File: src/rtl/int_exec_unit_pkg.sv
// Shared types and constants for the integer execution unit.
package int_exec_unit_pkg;

    localparam int unsigned DATA_W = 32;
    localparam int unsigned TAG_W  = 6;
    // Wide enough for MUL_LAT-1 with MUL_LAT up to 15.
    localparam int unsigned CNT_W  = 4;

    typedef enum logic [2:0] {
        OpAdd = 3'b000,
        OpSub = 3'b001,
        OpAnd = 3'b010,
        OpOr  = 3'b011,
        OpXor = 3'b100,
        OpSll = 3'b101,
        OpSrl = 3'b110,
        OpMul = 3'b111
    } alu_op_t;

    typedef enum logic [1:0] {
        StIdle = 2'b00,
        StExec = 2'b01,
        StWb   = 2'b10
    } exu_state_t;

endpackage

File: src/rtl/int_exec_unit_alu.sv
// Purely combinational integer ALU, including the low half of an unsigned multiply.
module int_alu
    import int_exec_unit_pkg::*;
#(
    parameter int unsigned DATA_W = int_exec_unit_pkg::DATA_W
) (
    input  logic [DATA_W-1:0] a,
    input  logic [DATA_W-1:0] b,
    input  alu_op_t           op,
    output logic [DATA_W-1:0] result
);

    // Decode the opcode into one result; arithmetic wraps, no flags.
    always_comb begin
        result = '0;
        unique case (op)
            OpAdd:   result = a + b;
            OpSub:   result = a - b;
            OpAnd:   result = a & b;
            OpOr:    result = a | b;
            OpXor:   result = a ^ b;
            OpSll:   result = a << b[4:0];
            OpSrl:   result = a >> b[4:0];
            OpMul:   result = a * b;
            default: result = '0;
        endcase
    end

endmodule

File: src/rtl/int_exec_unit.sv
// Integer execution unit: accepts from the issue queue, computes, holds the result
// and requests the CDB until granted. MUL takes MUL_LAT cycles, everything else one.
module int_exec_unit
    import int_exec_unit_pkg::*;
#(
    parameter int unsigned DATA_W  = int_exec_unit_pkg::DATA_W,
    parameter int unsigned TAG_W   = int_exec_unit_pkg::TAG_W,
    parameter int unsigned MUL_LAT = 3
) (
    input  logic              clk,
    input  logic              reset,
    input  logic              issueque_ready,
    input  logic [DATA_W-1:0] issueque_rs_data,
    input  logic [DATA_W-1:0] issueque_rt_data,
    input  logic [TAG_W-1:0]  issueque_rd_tag,
    input  logic [2:0]        issueque_opcode,
    output logic              issueblk_done,
    output logic              exu_cdb_req,
    output logic [TAG_W-1:0]  exu_cdb_tag,
    output logic [DATA_W-1:0] exu_cdb_data,
    input  logic              cdb_grant,
    output logic              exu_busy
);

    exu_state_t        state_q, state_d;
    logic [CNT_W-1:0]  cnt_q, cnt_d;
    logic [DATA_W-1:0] opa_q, opa_d, opb_q, opb_d;
    logic [TAG_W-1:0]  tag_q, tag_d;
    logic [DATA_W-1:0] data_q, data_d;

    logic              accept;
    alu_op_t           op_in;
    alu_op_t           alu_op;
    logic [DATA_W-1:0] alu_a, alu_b, alu_res;

    assign op_in  = alu_op_t'(issueque_opcode);
    // A held result frees the unit in the same cycle it is granted, so back-to-back works.
    assign accept = issueque_ready &
                    ((state_q == StIdle) | ((state_q == StWb) & cdb_grant));

    // In EXEC the ALU finishes the latched MUL; otherwise it sees the issue bus directly.
    always_comb begin
        alu_a  = issueque_rs_data;
        alu_b  = issueque_rt_data;
        alu_op = op_in;
        if (state_q == StExec) begin
            alu_a  = opa_q;
            alu_b  = opb_q;
            alu_op = OpMul;
        end
    end

    int_alu #(
        .DATA_W (DATA_W)
    ) u_alu (
        .a      (alu_a),
        .b      (alu_b),
        .op     (alu_op),
        .result (alu_res)
    );

    // Next-state logic for the FSM, MUL counter and result registers.
    always_comb begin
        state_d = state_q;
        cnt_d   = cnt_q;
        opa_d   = opa_q;
        opb_d   = opb_q;
        tag_d   = tag_q;
        data_d  = data_q;
        unique case (state_q)
            StIdle, StWb: begin
                if (accept) begin
                    tag_d = issueque_rd_tag;
                    if (op_in == OpMul && MUL_LAT > 1) begin
                        opa_d   = issueque_rs_data;
                        opb_d   = issueque_rt_data;
                        cnt_d   = CNT_W'(MUL_LAT - 1);
                        state_d = StExec;
                    end else begin
                        data_d  = alu_res;
                        state_d = StWb;
                    end
                end else if (state_q == StWb && cdb_grant) begin
                    state_d = StIdle;
                end
            end
            StExec: begin
                if (cnt_q == '0) begin
                    data_d  = alu_res;
                    state_d = StWb;
                end else begin
                    cnt_d = cnt_q - 1'b1;
                end
            end
            default: state_d = StIdle;
        endcase
    end

    // State registers; reset drops any in-flight result.
    always_ff @(posedge clk or posedge reset) begin
        if (reset) begin
            state_q <= StIdle;
            cnt_q   <= '0;
            opa_q   <= '0;
            opb_q   <= '0;
            tag_q   <= '0;
            data_q  <= '0;
        end else begin
            state_q <= state_d;
            cnt_q   <= cnt_d;
            opa_q   <= opa_d;
            opb_q   <= opb_d;
            tag_q   <= tag_d;
            data_q  <= data_d;
        end
    end

    assign issueblk_done = accept;
    assign exu_cdb_req   = (state_q == StWb);
    assign exu_cdb_tag   = tag_q;
    assign exu_cdb_data  = data_q;
    assign exu_busy      = (state_q != StIdle);

endmodule

File: config.mk
export PLATFORM = ihp-sg13g2
export DESIGN_NAME = int_exec_unit
export DESIGN_NICKNAME = d
export VERILOG_FILES = /design/src/rtl/int_exec_unit_pkg.sv /design/src/rtl/int_exec_unit_alu.sv /design/src/rtl/int_exec_unit.sv
export SDC_FILE = /design/constraint.sdc
export NUM_CORES = 2
export LEC_CHECK = 0
export BUFFER_PORTS_ARGS = -buffer_cell sg13g2_buf_4
export CORE_AREA = 18 18 313 433
export CTS_CLUSTER_SIZE = 5
export DETAILED_ROUTE_END_ITERATION = 16
export DIE_AREA = 0 0 331 451
export PLACE_DENSITY = 0.78
export SLEW_MARGIN = 20
export SYNTH_ARGS = -nofsm -noshare
export SYNTH_HDL_FRONTEND = slang
export SYNTH_SLANG_ARGS = --single-unit
export TNS_END_PERCENT = 50
File: constraint.sdc
create_clock -name clk -period 3.9 [get_ports clk]
set_input_delay 0 -clock clk [delete_from_list [all_inputs] [get_ports clk]]
set_output_delay 0 -clock clk [all_outputs]
set_load 0.02 [all_outputs]
After elaboration in Yosys (flattened, before gate mapping)
Index checks and enable logic that the tools add are counted.
{"block": "word_totals", "input_bits": 77, "ff_bits": 108, "output_inout_bits": 41, "wordCells": 63}
{"block": "classes", "n_bitwise": 6, "multipliers": 1, "muxes": 17, "n_reduce_logical": 12, "eq_ne": 16, "addsub": 3, "shift": 2}
{"operator": "32-bit one-hot mux with 8 select lines", "count": 1}
{"operator": "32-bit 2-to-1 mux", "count": 5}
{"operator": "32-bit one-hot mux with 2 select lines", "count": 1}
{"operator": "32-bit adder", "count": 1}
{"operator": "32-bit AND", "count": 1}
{"operator": "32-bit by 32-bit multiplier with 32-bit output", "count": 1}
{"operator": "32-bit bitwise OR", "count": 1}
{"operator": "32-bit by 5-bit << shifter with 32-bit output", "count": 1}
{"operator": "32-bit by 5-bit right shift with 32-bit output", "count": 1}
{"operator": "32-bit subtractor", "count": 1}
{"operator": "32-bit XOR", "count": 1}
{"operator": "3-bit equality test (second input constant)", "count": 5}
{"operator": "4-bit 2-to-1 mux", "count": 3}
{"operator": "2-bit 2-to-1 mux", "count": 4}
{"operator": "2-bit inequality test (second input constant)", "count": 4}
{"operator": "4-bit one-hot mux with 2 select lines", "count": 1}
{"operator": "4-bit AND reduction", "count": 2}
{"operator": "3-bit by 2-bit equality test with 1-bit output (second input constant)", "count": 2}
{"operator": "4-bit zero test", "count": 1}
{"operator": "2-bit one-hot mux with 2 select lines", "count": 1}
{"operator": "2-bit AND reduction", "count": 2}
{"operator": "2-bit nonzero test", "count": 2}
{"operator": "4-bit by 1-bit subtractor with 4-bit output (second input constant)", "count": 1}
{"operator": "3-bit by 1-bit equality test with 1-bit output (second input constant)", "count": 1}
{"operator": "other kinds (12)", "count": 13}

Logic depth before layout (Yosys ltp)
{"block": "depth", "depth_word": 7, "ltp_mapped": 38, "ltp_nobuf": 24}

Cells and area by module
A second synthesis with hierarchy kept.
{"block": "unflattened", "cells_unflattened": 5257, "area_unflattened_um2": 61009.7}
{"module": "int_alu", "area_per_inst_um2": 51867.0, "instances": 1, "cells_each": 4926, "seq_area_each_um2": 0.0}
{"module": "int_exec_unit", "area_per_inst_um2": 9142.8, "instances": 1, "cells_each": 331, "seq_area_each_um2": 5290.8}

Worst setup path before layout
Ideal clock, no wire load.
{"block": "synth_timing", "kind": "reg2reg", "from": "register state_q[1]", "to": "register data_q[31], in the netlist exu_cdb_data[31]", "t_arrival_ns": 4.181, "n_path_buf": 10, "setup_ns": 0.123, "required_time_ns": 3.777, "path_slack_ns": -0.405, "stages_incl_launch_ff": 34, "period_less_slack_ns": 4.305, "path_cell_list": "dfrbpq_1 -> buf_16 -> nand2b_2 -> buf_8 -> buf_16 -> buf_4 -> buf_4 -> mux2_1 -> o21ai_1 -> nand4_1 -> a21oi_1 -> xnor2_1 -> xnor2_1 -> xnor2_1 -> mux2_1 -> buf_2 -> a21o_1 -> buf_2 -> a221oi_1 -> xnor2_1 -> a221oi_1 -> nand2b_2 -> a221oi_1 -> nand2_2 -> a221oi_1 -> o21ai_1 -> buf_4 -> o21ai_1 -> buf_4 -> a22oi_1 -> buf_4 -> a221oi_1 -> xnor2_1 -> a21oi_1"}
{"block": "synth_via", "elab_chain_cells": 7, "elab_cells_between_ends": 36, "cone_classes": "add/sub: 2; mul: 1; eq/ne: 12; shift: 2; mux: 8; bitwise: 6; reduce/logical: 5"}
{"element": "start: declaration", "line": "int_exec_unit.sv:25", "rtl": "exu_state_t state_q, state_d;"}
{"element": "start signal: assignment", "line": "int_exec_unit.sv:102", "rtl": "state_q <= StIdle;"}
{"element": "start signal: assignment", "line": "int_exec_unit.sv:109", "rtl": "state_q <= state_d;"}
{"element": "2-bit by 1-bit equality test with 1-bit output", "line": "int_exec_unit.sv:46, int_exec_unit.sv:70"}
{"element": "32-bit 2-to-1 mux or 3-bit 2-to-1 mux (tied branches)", "line": "int_exec_unit.sv:46", "rtl": "if (state_q == StExec) begin"}
{"element": "32-bit by 32-bit multiplier with 32-bit output (tied with other cells)", "line": "int_exec_unit_alu.sv:24", "rtl": "OpMul: result = a * b;"}
{"element": "32-bit one-hot mux with 8 select lines", "line": "int_exec_unit_alu.sv:16", "rtl": "unique case (op)"}
{"element": "32-bit 2-to-1 mux", "line": "int_exec_unit.sv:74", "rtl": "if (op_in == OpMul && MUL_LAT > 1) begin"}
{"element": "32-bit 2-to-1 mux", "line": "int_exec_unit.sv:72", "rtl": "if (accept) begin"}
{"element": "32-bit one-hot mux with 2 select lines", "line": "int_exec_unit.sv:70", "rtl": "unique case (state_q)"}
{"element": "end signal: assignment", "line": "int_exec_unit.sv:114", "rtl": "data_q <= data_d;"}
{"element": "end: declaration", "line": "int_exec_unit.sv:29", "rtl": "logic [DATA_W-1:0] data_q, data_d;"}
Several ways; a longest one is shown, not always the timed one. The select of a mux whose other input is x is not followed.
A chain may end at the register's enable or synchronous reset.

Worst setup path after layout
{"block": "layout_timing", "from": "register state_q[1]", "to": "register data_q[13], in the netlist exu_cdb_data[13]"}
The elaborated chain is that of the path after synthesis.

==> flow_summary.json <==
{
  "synth_area_per_cell_um2": 10.9,
  "finalHoldViolations": 0,
  "grt_pass1_vias": 50393,
  "grt_pass1_wl_mm": 364,
  "port_buffers": 117,
  "via_per_inst": 6.73,
  "drc": 0,
  "netlist_area_um2": 72300,
  "routed.top_layer": "Metal5",
  "ys_ff_latch": 108,
  "tightest_slew_ns": 0.533,
  "diodes": 0,
  "synth.distinct_cells": 38,
  "mostFrequentLayoutCell": "buf_1",
  "grt_max_degree": 17,
  "yosysWarnings": 1,
  "crit_arrival_ns": 5.36,
  "grt_usage": 0.210,
  "slew_violations": 0,
  "ys_seq_area_frac": 0.0732,
  "htreeDepth": 4,
  "cts_root_buf": "buf_16",
  "rsz0062_at_grt": "true",
  "hpwl_mm": 208,
  "wl_metal4_mm": 60.9,
  "numCtsBuffers": 17,
  "finalCritPeriodShare": 1.34,
  "instances_no_fill": 8670,
  "place_inst": 8447,
  "slowest_stage": "a221oi_1",
  "synthCells": 6639,
  "drtIter0Drc": 7205,
  "synthesis.nets": 6716,
  "fin_crit_ns": 5.23,
  "tap_cells": 0,
  "cts_tree": "built",
  "overflow": 0,
  "final_cell_mix": "2244 x buf_1, 1211 x nand2_1, 750 x xnor2_1, 555 x o21ai_1, 488 x nor2_1",
  "crit_path_frequent_cell": "buf_1",
  "required_ns": 4.03,
  "cts.clk_slew.worst_paths_ns": 0.03,
  "end_kind": "flip-flop",
  "area_delta_synth_final_pct": 25.4,
  "cts_max_path_buffers": 2,
  "relSlewSlack": 0.787,
  "final_core_util": 0.746,
  "fmax_mhz": 191,
  "clock_latency_ns": 0.25,
  "first_pass_iters": 7,
  "dp_slack_ns": -1.27,
  "rows": 109,
  "ant_nets": 0,
  "dieArea_um2": 149000,
  "cap_violations": 0,
  "worstSetupPathType": "flip-flop to flip-flop",
  "cpPeakStageDelay_ns": 0.24,
  "setup_viol": 20,
  "layout-drive-gt1-share": 0.0699,
  "violations": "fanout limit, setup timing",
  "coreArea_um2": 121000,
  "fanout_violations": 1,
  "nets": 8745,
  "hold_class": "input port to flip-flop",
  "wl_mm": 256,
  "fin_skew_ns": 0.0134,
  "outcome": "complete, but fails checks",
  "wl_metal2_mm": 99.6,
  "pin_count": 118,
  "wire_per_inst_um": 29.5,
  "start_kind": "flip-flop",
  "die_w_um": 331,
  "die_y_um": 451,
  "setup_ws_ns": -1.33,
  "clkSinkCount": 108,
  "vias": 58315,
  "cp_max_fo": 8,
  "metal3_wirelength_mm": 92.6,
  "start_util": 0.595,
  "antenna_found_initial": 0,
  "gpl.final_weighted_congestion": 0.666
}
## per-layer routing
metal	global-route usage	up-vias
Metal1	-	26242
Metal2	0.488	25415
Metal3	0.282	6167
Metal4	0.0970	491
Metal5	0.000346	-
## registers in the layout, indices dropped and copies added (netlist names)
name,count
opb_q,32
cnt_q,4
opa_q,32
exu_cdb_tag,6
state_q,2
exu_cdb_data,32
## repair_timing
item | CTS | global route
setup buffers | 86 | 73
gates resized for setup | 62 | 37
gates cloned | 0 | 0
hold buffers | 50 | 0
pin swaps | 88 | 84
setup endpoints to repair | 17 | 20
endpoints found under the hold margin | 49 | 0
## stage by stage
stage          area [µm²]  setup TNS (ns)  hold slack [ns]
3_5_place_dp        87400          -15.03            0.181
5_1_grt             90600          -24.68           0.0346
4_1_cts             89900          -12.00           0.0139
2_1_floorplan       72300           -1.81           0.0956
3_3_place_gp        87400          -13.24            0.172
6_report            90600          -19.69            0.128
## worst max-delay path, delay by kind of cell, from the launching register on
kind	cells	cell delay (ns)
xor gates and xnor gates	5	0.85
DFF	1	0.17
muxes	1	0.21
AOI/OAI and AO/OA	7	0.98
and+or+nand+nor	4	0.60
buffers and inverters	29	2.29
## logic make-up (layout without fill, tap and decap cells)
group,after synthesis,after routing,synth area share
AO/OA/AOI/OAI,1394,1394,0.197
XOR/XNOR,934,934,0.188
buffers and inverters,973,3004,0.107
flip-flops,108,108,0.0732
multiplexers,477,477,0.121
AND/OR/NAND/NOR,2753,2753,0.314
## synth_stat cells, drive strengths merged
master | count | area share
nor2 | 491 | 0.049
buf | 815 | 0.095
and3 | 34 | 0.0060
or3 | 42 | 0.0074
nand3b | 11 | 0.0019
a21oi | 410 | 0.052
and4 | 23 | 0.0046
a221oi | 155 | 0.031
xnor2 | 750 | 0.15
nor3 | 96 | 0.012
a21o | 136 | 0.024
nand4 | 57 | 0.0086
mux2 | 474 | 0.12
inv | 158 | 0.012
dfrbpq | 108 | 0.073
mux4 | 3 | 0.0016
o21ai | 555 | 0.070
nand2 | 1220 | 0.12
and2 | 279 | 0.035
a22oi | 138 | 0.021
nor2b | 73 | 0.0092
nand3 | 168 | 0.021
nand2b | 69 | 0.0088
xor2 | 184 | 0.037
or2 | 115 | 0.014
or4 | 31 | 0.0062
nor4 | 44 | 0.0071
## area by class of cell
cell class              count  area (µm²)
multi-input cells        5558       59500
fillers                  5573       30800
repair buffers           2825       24200
flip-flops and latches    108        5290
inverters                 158         860
clock buffers              17         771
clock inverters             4        21.8
## worst paths after layout
kind	startpoint	end	slack (ns)	cells after the start
worst max-delay path	state_q[1]	exu_cdb_data[13]	-1.33	46
worst max register to register	state_q[1]	exu_cdb_data[13]	-1.33	46
worst min register to register	exu_cdb_data[21]	exu_cdb_data[21]	0.29	2
max in group asynchronous	reset	exu_cdb_data[26]	2.61	6
worst min-delay path	issueque_rs_data[6]	opa_q[6]	0.13	4
min in group asynchronous	reset	cnt_q[2]	0.18	2
Power is not shown: default switching activity piles up to over one toggle a cycle in this logic, so the estimate is an artifact.
